<file path="src/rtl/decoder_2to4_seq.sv">
// Queued 2-to-4 decoder: accepted {en, code} pairs pass through a small FIFO,
// and each pair drives a one-hot slot on out_y for HOLD_CYCLES cycles.
module decoder_2to4_seq #(
   parameter int unsigned HOLD_CYCLES = 2,
   parameter int unsigned FIFO_DEPTH  = 4
) (
   input  logic                          clk,
   input  logic                          rst_n,
   input  logic                          in_valid,
   output logic                          in_ready,
   input  logic [1:0]                    in_code,
   input  logic                          in_en,
   output logic [3:0]                    out_y,
   output logic                          out_valid,
   output logic [$clog2(FIFO_DEPTH):0]   fifo_count,
   output logic                          busy
);

   localparam int unsigned PW = (FIFO_DEPTH > 1) ? $clog2(FIFO_DEPTH) : 1;
   localparam int unsigned CW = $clog2(FIFO_DEPTH) + 1;
   localparam logic [3:0]  HOLD_LOAD = 4'(HOLD_CYCLES - 1);
   localparam logic [CW-1:0] DEPTH_C = CW'(FIFO_DEPTH);

   typedef enum logic {
      IDLE,
      HOLD
   } state_e;

   logic [2:0]    mem_q [FIFO_DEPTH];
   logic [PW-1:0] wr_ptr_q, wr_ptr_d;
   logic [PW-1:0] rd_ptr_q, rd_ptr_d;
   logic [CW-1:0] count_q, count_d;
   logic [3:0]    hold_cnt_q, hold_cnt_d;
   logic [3:0]    y_q, y_d;
   logic          valid_q, valid_d;
   state_e        state_q, state_d;

   logic          push;
   logic          pop;
   logic [2:0]    head;

   // Ready looks only at the registered count, so a same-cycle pop never frees a slot early.
   assign in_ready   = rst_n && (count_q < DEPTH_C);
   assign push       = in_valid && in_ready;
   assign pop        = (count_q != '0) && ((state_q == IDLE) || (hold_cnt_q == '0));
   assign head       = mem_q[rd_ptr_q];

   assign out_y      = y_q;
   assign out_valid  = valid_q;
   assign fifo_count = count_q;
   assign busy       = (state_q == HOLD) || (count_q != '0);

   always_comb begin
      wr_ptr_d   = wr_ptr_q;
      rd_ptr_d   = rd_ptr_q;
      count_d    = count_q;
      hold_cnt_d = hold_cnt_q;
      y_d        = y_q;
      valid_d    = valid_q;
      state_d    = state_q;

      if (push) begin
         wr_ptr_d = PW'(wr_ptr_q + 1'b1);
      end
      if (pop) begin
         rd_ptr_d = PW'(rd_ptr_q + 1'b1);
      end
      if (push && !pop) begin
         count_d = count_q + 1'b1;
      end else if (pop && !push) begin
         count_d = count_q - 1'b1;
      end

      if (pop) begin
         state_d    = HOLD;
         hold_cnt_d = HOLD_LOAD;
         valid_d    = 1'b1;
         y_d        = head[2] ? (4'b0001 << head[1:0]) : '0;
      end else if (state_q == HOLD) begin
         if (hold_cnt_q != '0) begin
            hold_cnt_d = hold_cnt_q - 1'b1;
         end else begin
            state_d = IDLE;
            valid_d = 1'b0;
            y_d     = '0;
         end
      end
   end

   always_ff @(posedge clk or negedge rst_n) begin
      if (!rst_n) begin
         wr_ptr_q   <= '0;
         rd_ptr_q   <= '0;
         count_q    <= '0;
         hold_cnt_q <= '0;
         y_q        <= '0;
         valid_q    <= 1'b0;
         state_q    <= IDLE;
      end else begin
         wr_ptr_q   <= wr_ptr_d;
         rd_ptr_q   <= rd_ptr_d;
         count_q    <= count_d;
         hold_cnt_q <= hold_cnt_d;
         y_q        <= y_d;
         valid_q    <= valid_d;
         state_q    <= state_d;
      end
   end

   // Storage needs no reset: an entry is only read after the pointers say it was written.
   always_ff @(posedge clk) begin
      if (push) begin
         mem_q[wr_ptr_q] <= {in_en, in_code};
      end
   end

endmodule
</file>
<file path="config.mk">
export PLATFORM = ihp-sg13g2
export DESIGN_NAME = decoder_2to4_seq
export DESIGN_NICKNAME = d
export VERILOG_FILES = /design/src/rtl/decoder_2to4_seq.sv
export SDC_FILE = /design/constraint.sdc
export NUM_CORES = 1
export LEC_CHECK = 0
export CORE_MARGIN = 17
export CORE_UTILIZATION = 29
export DETAILED_ROUTE_END_ITERATION = 10
export DONT_BUFFER_PORTS = 1
export MAX_ROUTING_LAYER = Metal4
export PLACE_DENSITY = 0.48
export SETUP_SLACK_MARGIN = 0.1
export SKIP_CTS_REPAIR_TIMING = 1
export SYNTH_ARGS = -nofsm -noshare
export SYNTH_HDL_FRONTEND = slang
export SYNTH_SLANG_ARGS = --single-unit
export TNS_END_PERCENT = 5
</file>
<file path="constraint.sdc">
create_clock -name clk -period 1.57 [get_ports clk]
set_input_delay 0.0785 -clock clk [delete_from_list [all_inputs] [get_ports clk]]
set_output_delay 0.0785 -clock clk [all_outputs]
set_load 0.02 [all_outputs]
</file>
**Yosys cells after proc, flatten, opt, wreduce, memory -nomap -nowiden**

Memory sizes are Yosys's and may differ from the RTL's.
Cells that the tools add are included.
W data, S select, Z words.

- Mux-type cells: 17
- Shift-type cells: 1
- $add $sub $neg: 5
- Bitwise gates (word level): 1
- $lt $le $gt $ge: 1
- Reduce and logical (&&, ||, !) cells: 17
- Equality and inequality tests: 1

Operators by type and width:

| cell | number |
|---|---|
| $mux W4 | 7 |
| $mux W1 | 8 |
| $mux W3 | 2 |
| $reduce_bool A2 Y1 | 3 |
| $logic_and A1 B1 Y1 | 5 |
| $add A2 B1 Y2 const B | 2 |
| $logic_not A4 Y1 | 1 |
| $reduce_and A2 Y1 | 2 |
| $reduce_bool A4 Y1 | 1 |
| $shl A1 B2 Y4 const A | 1 |
| $sub A4 B1 Y4 const B | 1 |
| $add A3 B1 Y3 const B | 1 |
| $lt A3 B3 Y1 const B | 1 |
| $reduce_bool A3 Y1 | 1 |
| $sub A3 B1 Y3 const B | 1 |
| $logic_not A1 Y1 | 2 |
| $logic_or A1 B1 Y1 | 2 |
| $ne A2 B2 Y1 const B | 1 |
| $not A1 Y1 | 1 |

- Memories: 1
- Bits in writable memories: 12
- Bits in registers: 17
- Input bits: 6

Memories:

| name | depth | bits a word | read ports | clocked after memory_dff | write ports | line | source |
|---|---|---|---|---|---|---|---|
| mem_q | 4 | 3 | 1 | 0 | 1 | 29 | `logic [2:0] mem_q [FIFO_DEPTH];` |

**Logic depth before layout (Yosys ltp)**

Gate-level depths: netlist of the first run.

- Depth in word-level cells: 7
- Mapped depth: 5

**Worst setup path before layout of the first run**

No wires, ideal clock.

- Kind: register to register
- Start point: reg count_q[2], in the netlist fifo_count[2]
- End point: mem mem_q[3][0]
- Arrival time: 0.947 ns
- Buffers on the path: 0
- Period minus slack after synthesis: 1.069 ns
- Path slack: 0.501 ns
- Stages on the path, launching flop included: 5
- Required time: 1.448 ns
- Path through: dfrbpq_1 nor2b_1 nand3_1 nor2_2 mux2_1

- Cells in the longest elaborated chain, start to end: 5

Ends and longest elaborated chain:

| what | line | source |
|---|---|---|
| start: declaration | 32 | `logic [CW-1:0] count_q, count_d;` |
| start signal: assignment | 102 | `count_q <= count_d;` |
| $lt A3 B3 Y1 | 43 | `assign in_ready = rst_n && (count_q < DEPTH_C);` |
| $logic_and A1 B1 Y1 | 43 |  |
| net in_ready | 10 | `output logic in_ready,` |
| $logic_and A1 B1 Y1 | 44 | `assign push = in_valid && in_ready;` |
| $mux W1 | 112 | `if (push) begin` |
| $mux W1 (implied by the code) | 113 | `mem_q[wr_ptr_q] <= {in_en, in_code};` |
| end: declaration | 29 |  |

The timed path passes the listed nets, and every way through them passes these cells.

**Final worst setup path of the first run**

- Start point: reg count_q[0], in the netlist fifo_count[0]
- End point: out busy

- Cells in the longest elaborated chain, start to end: 2

Ends and longest elaborated chain:

| what | line | source |
|---|---|---|
| $reduce_bool A3 Y1 | 51 | `assign busy = (state_q == HOLD) \|\| (count_q != '0);` |
| $logic_or A1 B1 Y1 | 51 |  |
| end: declaration | 16 | `output logic busy` |

Every way passes these cells.

==> results.yml, run 1 <==
run_status:
  status: "finished, violations left"
  violations: "max-fanout violations"
synthesis:
  synth_seq_cells: 29
  ys_top_cells_by_area: "dfrbpq_1 (59%), mux2_1 (9.7%), mux4_1 (4.7%)"
  ys_seq_area_share_pct: 58.6
  synth_flop_cell: "dfrbpq_1"
  synth_top_area_cell: "dfrbpq_1"
  yosysUniqueCellTypes: 29
  synth-xor-area-share_pct: 4.19
  synth_top_area_share_pct: 58.6
  yosys.area_share.simple_pct: 11.4
  yosys_warnings: 1
  synth_area_per_cell_um2: 22.3
  synth_cells: 109
  synth.area.mux_share_pct: 15.3
  syn_area_mm2: 0.00243
  synth_compound_area_share_pct: 7.78
  synth_comb_area_leader: "multiplexers"
global_route:
  grt_max_degree: 20
  grt_pass1_vias: 929
  grt.total_usage_pct: 5.13
  overflow: 0
  grt_first_pass_wirelength_mm: 5.97
  antenna_found_initial: 0
route:
  ant_nets: 0
  drt_iter0_drc: 47
  dr.pass1.iters: 4
  dr_wl_metal4_um: 21
  via_per_inst: 6.24
  routed_wl_mm: 3.60
  metal2Wirelength_mm: 1.91
  drc_errors: 0
  post_drt_wl_per_cell_um: 26.7
  metal3_length_mm: 1.66
  vias: 842
cts:
  cts_tree: "built"
  cts_sinks: 29
  path_clk_slew_ns: 0.04
  clock_latency_ns: 0.22
  cts_buffers: 9
  cts_root_buf: "buf_4"
  htreeDepth: 3
  clockBufferDepth: 2
cells_and_area:
  final_cell_mix: "dfrbpq_1 (29), mux2_1 (13), o21ai_1 (12), tiehi (12), buf_4 (9)"
  area.sequential_mm2: 0.00142
  mostFrequentLayoutCell: "dfrbpq_1"
  area_growth_pct: 11.3
  diodes: 0
  final_cell_area_mm2: 0.00270
  drive_above_1_share_pct: 11.9
  fillers: 504
  nets: 140
  postLayoutCoreUtil_pct: 34.2
  multiInputGateArea_um2: 938
floorplan:
  dieWidth_um: 125
  die-area_mm2: 0.0157
  io_pins: 16
  initial_core_util_pct: 30.8
  design.core.area_mm2: 0.00789
  taps: 0
  row_count: 23
  die_h_um: 125
worst_setup_path:
  path_max_fanout: 7
  cp-startpoint: "fifo_count[0]"
  worst_r2r_endpoint: "mem_q[0][0]"
  path_class: "reg -> out"
  reg2reg_from: "fifo_count[2]"
  reg2reg_depth: 3
  r2r_slack_ns: 0.48
  required_ns: 1.49
  worst_setup_path_start_kind: "flip-flop"
  worstSetupEndpointType: "output port"
  critPathArrivalTime_ns: 1.04
timing:
  fin_setup_tns_ns: 0
  hold_viol_final: 0
  drv_slew: 0
  maxSlewHeadroom_pct: 80.7
  timing.final.crit_share_pct: 71.2
  rsz0062_at_grt: "false"
  worst_pin_slew_ns: 0.483
  period_minus_slack_ns: 1.12
  setup_viol: 0
  clock_skew_ns: 0.00284
  fmax_mhz: 894
  drv_fanout: 1
min_path:
  min_to: "wr_ptr_q[1]"
  min_from: "in_valid"
  hp-class: "in -> reg"
  min_path_cells: 2
power_and_ir_drop:
  p_per_area_mw_per_mm2: 951
  ir_worst_vdd_v: 0.00655
  p_leak_nw: 336
placed_design:
  port_buffers: 0
  placedInstanceArea_mm2: 0.00249
  dp_hpwl_mm: 2.68
  place_congestion: 0.546
run:
  maxCapViolCount: 0
Yosys cell counts (3+ instances only):
master    instances
dfrbpq_1         29
nor2_1            3
a21o_1            3
a21oi_1           3
mux4_1            3
o21ai_1          12
nand3_1           3
nand2b_1          3
inv_1             5
mux2_1           13
xnor2_1           6
nand2_1           4
layer usage:
layer	share of wire [%]	vias to the layer above	global-route usage (%)
Metal5	0	-	-
Metal4	0.58	0	0
Metal3	46	5	6.10
Metal2	53	384	8.96
Metal1	-	453	-
sequential cells by signal (all words and copies together), names as in the netlist:
name,flops
fifo_count,3
hold_cnt_q,4
mem_q,12
out_valid,1
out_y,4
rd_ptr_q,2
state_q,1
wr_ptr_q,2
area by class of cell:
class                           instances  share of cell area, %
Inverter                                5                   1.01
Tie cell                               12                   3.23
Timing Repair Buffer                    6                   2.96
Sequential cell                        29                   52.6
Clock inverter                          3                  0.605
Clock buffer                            9                   4.84
Multi-Input combinational cell         71                   34.7
power by group:
group          internal, W  switching, W
clock             0.000214      0.000171
combinational     0.000326      0.000217
sequential         0.00142      0.000220
total              0.00196      0.000608
through the flow:
stage	setup WS, ns	instances	total power [W]	hold WS [ns]
final	0.451	135	0.00257	0.0483
after global placement	0.444	119	0.00217	0.184
after floorplan	0.501	120	0.00206	0.176
after global routing	0.341	135	0.00271	0.0358
after CTS	0.430	131	0.00258	-0.0491
after detailed placement	0.467	119	0.00219	0.185
logic make-up (layout without fill, tap and decap cells):
logic type | after synthesis | in the layout
other cells | 1 | 12
xor+xnor | 7 | 7
buf+inv | 8 | 23
mux | 17 | 17
flops | 29 | 29
compound gates | 19 | 19
simple gates | 28 | 28
critical path, cell delays in order, from the launching register on:
cell,delay (ns)
dfrbpq_1,0.27
nor3_2,0.19
and2_1,0.22
inv_1,0.14
how the worst max path moves through the flow:
stage | end | cells past startpoint
global route | mem_q[0][2] | 3
global placement | mem_q[0][2] | 3
detailed placement | mem_q[0][2] | 3
floorplan | mem_q[3][0] | 4
finish | busy | 3
CTS | mem_q[0][0] | 3
(Power assumes the default switching activity.)
==> run 2, diff against run 1 <==
- ABC_AREA: default -> 1
- clock period: 1.57 -> 1.1 ns (I/O delays scaled with it)
==> run 2 against run 1 <==
The flow still finishes with violations (max-fanout violations). Highest routed layer unchanged. Clock power increased by 47%. Sequential power increased by 34%. Routed wire length is 8.6% higher.
==> results.yml, run 2 <==
run_status:
  status: "finished, violations left"
  violations: "max-fanout violations"
synthesis:
  synth_area_per_cell_um2: 15.8
  synth_cells: 159
  yosys_warnings: 1
  yosysUniqueCellTypes: 21
  ys_top_cells_by_area: "dfrbpq_1 (57%), nand2_1 (7.5%), o21ai_1 (7.2%)"
  synth_top_area_share_pct: 56.5
  synthTopCellsByCount: "dfrbpq_1 (29), inv_1 (26), nand2_1 (26)"
  ys_seq_area_share_pct: 56.5
  syn_area_mm2: 0.00251
  synth_most_common_cell: "dfrbpq_1"
  synth_flop_cell: "dfrbpq_1"
  synth_seq_cells: 29
  synth_top_area_cell: "dfrbpq_1"
timing:
  hold_viol_final: 0
  fin_setup_tns_ns: 0
  period_minus_slack_ns: 0.976
  drv_slew: 0
  clock_skew_ns: 0.00332
  worst_pin_slew_ns: 0.472
  maxSlewHeadroom_pct: 81.2
  timing.final.crit_share_pct: 88.7
  hold_ws_ns: 0.0186
  fmax_mhz: 1020
  setup_viol: 0
  rsz0062_at_grt: "true"
  drv_fanout: 1
power_and_ir_drop:
  p_per_area_mw_per_mm2: 1260
  power.total_w: 0.00362
  p_leak_nw: 355
  ir_worst_vdd_v: 0.00811
placed_design:
  place_congestion: 0.545
  place.detailed.instances: 176
  port_buffers: 0
  dp_hpwl_mm: 2.85
cells_and_area:
  area.sequential_mm2: 0.00142
  nets: 199
  area_growth_pct: 13.9
  largest_reg_flops: 12
  multiInputGateArea_um2: 904
  postLayoutCoreUtil_pct: 34.1
  top_register: "mem_q"
  fillers: 566
  stdcell_count: 194
  final_cell_mix: "inv_1 (29), dfrbpq_1 (29), nand2_1 (25)"
  diodes: 0
  drive_above_1_share_pct: 10.3
floorplan:
  die-area_mm2: 0.0162
  io_pins: 16
  row_count: 24
  taps: 0
  initial_core_util_pct: 29.9
  design.core.area_mm2: 0.00840
  die_h_um: 127
  dieWidth_um: 127
cts:
  cts_buffers: 9
  clockBufferDepth: 2
  cts_root_buf: "buf_4"
  clock_latency_ns: 0.22
  cts_sinks: 29
  path_clk_slew_ns: 0.04
  cts_tree: "built"
  htreeDepth: 3
global_route:
  grt_max_degree: 19
  grt_first_pass_wirelength_mm: 6.18
  grt_pass1_vias: 1099
  overflow: 0
  grt.total_usage_pct: 5.16
  antenna_found_initial: 0
route:
  vias: 1050
  routed_wl_mm: 3.91
  dr.pass1.iters: 2
  drt_iter0_drc: 33
  drc_errors: 0
  ant_nets: 0
  via_per_inst: 5.41
  post_drt_wl_per_cell_um: 20.1
worst_setup_path:
  worstSetupEndpointType: "flip-flop"
  path_class: "reg -> reg"
  path_cells: "inv_1 > nand3_1 > nand2_2 > buf_1 > nand3_1 > nand2_1 > nand2_1 > nand3_1 > nand2_1"
  worst_r2r_endpoint: "fifo_count[1]"
  critPathArrivalTime_ns: 1.08
  reg2reg_depth: 9
  worst_setup_path_start_kind: "flip-flop"
  reg2reg_from: "fifo_count[0]"
  max_stage_delay_ns: 0.18
  required_ns: 1.21
  path_max_fanout: 5
  r2r_slack_ns: 0.12
  crit_path_top_delay_cell: "dfrbpq_1"
run:
  maxCapViolCount: 0
min_path:
  min_to: "wr_ptr_q[0]"
  hp-class: "in -> reg"
  min_from: "in_valid"
  min_path_cells: 2
## run 2: cell types whose count changed after synthesis, sizes merged, moves of 2 or more
cell / previous run / this run
a21o: 3 / 1
a21oi: 4 / 13
inv: 5 / 27
mux2: 14 / 0
mux4: 3 / 0
nand2: 5 / 28
nand3: 3 / 9
nor2: 5 / 13
nor4: 2 / 0
o21ai: 12 / 20
## run 2: how the worst max path moves through the flow
stage	start	end	slack, ns	cells past startpoint
after global placement	hold_cnt_q[0]	out_y[1]	0.09	8
after CTS	hold_cnt_q[0]	out_y[1]	0.05	8
after global routing	fifo_count[1]	busy	0.02	5
final	fifo_count[0]	fifo_count[1]	0.12	9
after floorplan	fifo_count[0]	out_valid	0.11	6
after detailed placement	hold_cnt_q[0]	out_y[1]	0.07	8
## run 2: report_power, final
group	internal, W	total, W	switching, W
logic	0.000342	0.000850	0.000508
registers	0.00202	0.00220	0.000178
clock network	0.000306	0.000567	0.000260
total	0.00267	0.00362	0.000945
## run 2: layout make-up
class | count | area share [%]
Sequential cell | 29 | 49.6
Timing Repair Buffer | 14 | 5.32
Multi-Input combinational cell | 100 | 31.6
Clock buffer | 9 | 4.56
Tie cell | 12 | 3.04
Clock inverter | 3 | 0.570
Inverter | 27 | 5.32
## run 2: cells by family after synthesis
kind of cell,synth area share [%]
other cells,0.289
compound gates,12.4
xor+xnor,2.89
flops,56.5
buf+inv,7.36
simple gates,20.5
## run 2: critical path: cells and delay by family, from the launching register on
family                 cells  cell delay, ns
and+or+nand+nor            7            0.53
DFF                        1            0.18
buffers and inverters      2            0.14
## run 2: per-layer routing
layer	track usage (%)	wire length, um	vias up
Metal1	-	-	585
Metal2	9.32	2200	459
Metal3	5.91	1690	6
Metal4	0	22	0
Metal5	-	0	-
## run 2: stage by stage
| stage | setup slack, ns | cell area [um^2] |
|---|---|---|
| after global routing | 0.0220 | 2860 |
| after CTS | 0.0530 | 2770 |
| final | 0.124 | 2860 |
| after detailed placement | 0.0706 | 2620 |
| after floorplan | 0.109 | 2590 |
| after global placement | 0.0868 | 2620 |
==> run 3, diff against run 2 <==
- clock period: 1.1 -> 1.25 ns (I/O delays scaled with it)
==> run 3 against run 2 <==
The run still ends with max-fanout violations unresolved. Register-to-register slack improved by 0.11 ns. Cell count decreased by 1.0%. Count of clock-buffer cells in the layout unchanged. Global-route usage decreased by 0.18 points. Highest routed layer unchanged.
==> results.yml, run 3 (same netlist as run 2, synthesis figures left out) <==
run_status:
  status: "finished, violations left"
  violations: "max-fanout violations"
timing:
  hold_viol_final: 0
  period_minus_slack_ns: 1.02
  maxSlewHeadroom_pct: 81.3
  fin_setup_tns_ns: 0
  hold_ws_ns: 0.0215
  drv_slew: 0
  clock_skew_ns: 0.00346
  worst_pin_slew_ns: 0.470
  fmax_mhz: 981
  rsz0062_at_grt: "false"
  drv_fanout: 1
  setup_viol: 0
  timing.final.crit_share_pct: 81.6
cells_and_area:
  top_register: "mem_q"
  nets: 197
  drive_above_1_share_pct: 8.85
  fillers: 562
  postLayoutCoreUtil_pct: 33.7
  final_cell_mix: "inv_1 (29), dfrbpq_1 (29), nand2_1 (26)"
  area.sequential_mm2: 0.00142
  multiInputGateArea_um2: 900
  largest_reg_flops: 12
  diodes: 0
  area_growth_pct: 12.6
global_route:
  grt_first_pass_wirelength_mm: 6.08
  antenna_found_initial: 0
  overflow: 0
  grt.total_usage_pct: 4.98
  grt_pass1_vias: 1048
  grt_max_degree: 19
worst_setup_path:
  path_class: "reg -> reg"
  path_max_fanout: 7
  reg2reg_from: "hold_cnt_q[0]"
  reg2reg_depth: 8
  worst_setup_path_start_kind: "flip-flop"
  critPathArrivalTime_ns: 1.10
  worstSetupEndpointType: "flip-flop"
  worst_r2r_endpoint: "out_y[2]"
  required_ns: 1.33
  r2r_slack_ns: 0.23
route:
  metal2Wirelength_mm: 2.00
  dr_wl_metal4_um: 42
  drt_iter0_drc: 31
  post_drt_wl_per_cell_um: 19.4
  ant_nets: 0
  via_per_inst: 5.47
  routed_wl_mm: 3.72
  drc_errors: 0
  metal3_length_mm: 1.68
  vias: 1050
  dr.pass1.iters: 4
floorplan:
  io_pins: 16
  row_count: 24
  die_h_um: 127
  initial_core_util_pct: 29.9
  die-area_mm2: 0.0162
  dieWidth_um: 127
  taps: 0
  design.core.area_mm2: 0.00840
min_path:
  min_path_cells: 2
  min_to: "wr_ptr_q[0]"
  min_from: "in_valid"
  hp-class: "in -> reg"
placed_design:
  port_buffers: 0
  place_congestion: 0.547
  dp_hpwl_mm: 2.84
power_and_ir_drop:
  p_seq_share_pct: 61.3
  p_per_area_mw_per_mm2: 1120
  p_leak_nw: 358
  swShare_pct: 25.8
  power.net_switching_w: 0.000816
  p_clk_share_pct: 15.6
  comb_power_share_pct: 23.2
  p_int_w: 0.00234
  ir_worst_vdd_v: 0.00424
run:
  maxCapViolCount: 0
cts:
  path_clk_slew_ns: 0.04
  clock_latency_ns: 0.22
  htreeDepth: 3
  cts_buffers: 9
  cts_root_buf: "buf_4"
  cts_sinks: 29
  clockBufferDepth: 2
  cts_tree: "built"
[run 3: metal layers]
metal	track usage, %	part of all wire, %	vias up
Metal1	-	-	577
Metal2	9.08	54	462
Metal3	5.64	45	11
Metal4	0	1.1	0
Metal5	-	0	-
[run 3: worst max-delay path by stage]
stage                  start             to  slack [ns]  depth (start not counted)
2_1_floorplan  fifo_count[0]      out_valid        0.26                          6
4_1_cts        fifo_count[0]  hold_cnt_q[0]        0.21                          6
3_5_place_dp   fifo_count[0]  hold_cnt_q[0]        0.22                          6
3_3_place_gp   fifo_count[0]  hold_cnt_q[0]        0.25                          6
6_report       hold_cnt_q[0]       out_y[2]        0.23                          8
5_1_grt        fifo_count[0]  hold_cnt_q[0]        0.11                          6
[run 3: cell type report]
cell class | instances | share of cell area (%)
timing repair buffer | 12 | 4.36
clock inverter | 3 | 0.577
tie | 12 | 3.08
multi-input combinational | 100 | 31.8
inverter | 27 | 5.38
sequential | 29 | 50.2
clock buffer | 9 | 4.62
[run 3: power groups by stage]
| stage | clock network (W) | logic, W | registers (W) |
|---|---|---|---|
| finish | 0.000492 | 0.000731 | 0.00194 |
| global route | 0.000557 | 0.000843 | 0.00197 |
| CTS | 0.000511 | 0.000724 | 0.00194 |
| detailed placement | 0 | 0.000723 | 0.00195 |
| global placement | 0 | 0.000710 | 0.00195 |
| floorplan | 0 | 0.000558 | 0.00195 |
[run 3: stage by stage]
stage / cells / worst slack [ns] / total power [W] / cell area, um^2
floorplan: 170 / 0.259 / 0.00251 / 2590
global placement: 176 / 0.253 / 0.00266 / 2620
detailed placement: 176 / 0.223 / 0.00268 / 2620
CTS: 188 / 0.213 / 0.00318 / 2770
global route: 192 / 0.105 / 0.00337 / 2830
finish: 192 / 0.230 / 0.00316 / 2830
[run 3: worst max-delay path, stage by stage (launching register included)]
cell	delay (ns)
dfrbpq_1	0.20
nor2_2	0.08
nand3_1	0.07
nand2_1	0.07
nand2_2	0.09
buf_1	0.15
nor2b_1	0.10
nand2_1	0.07
o21ai_1	0.04
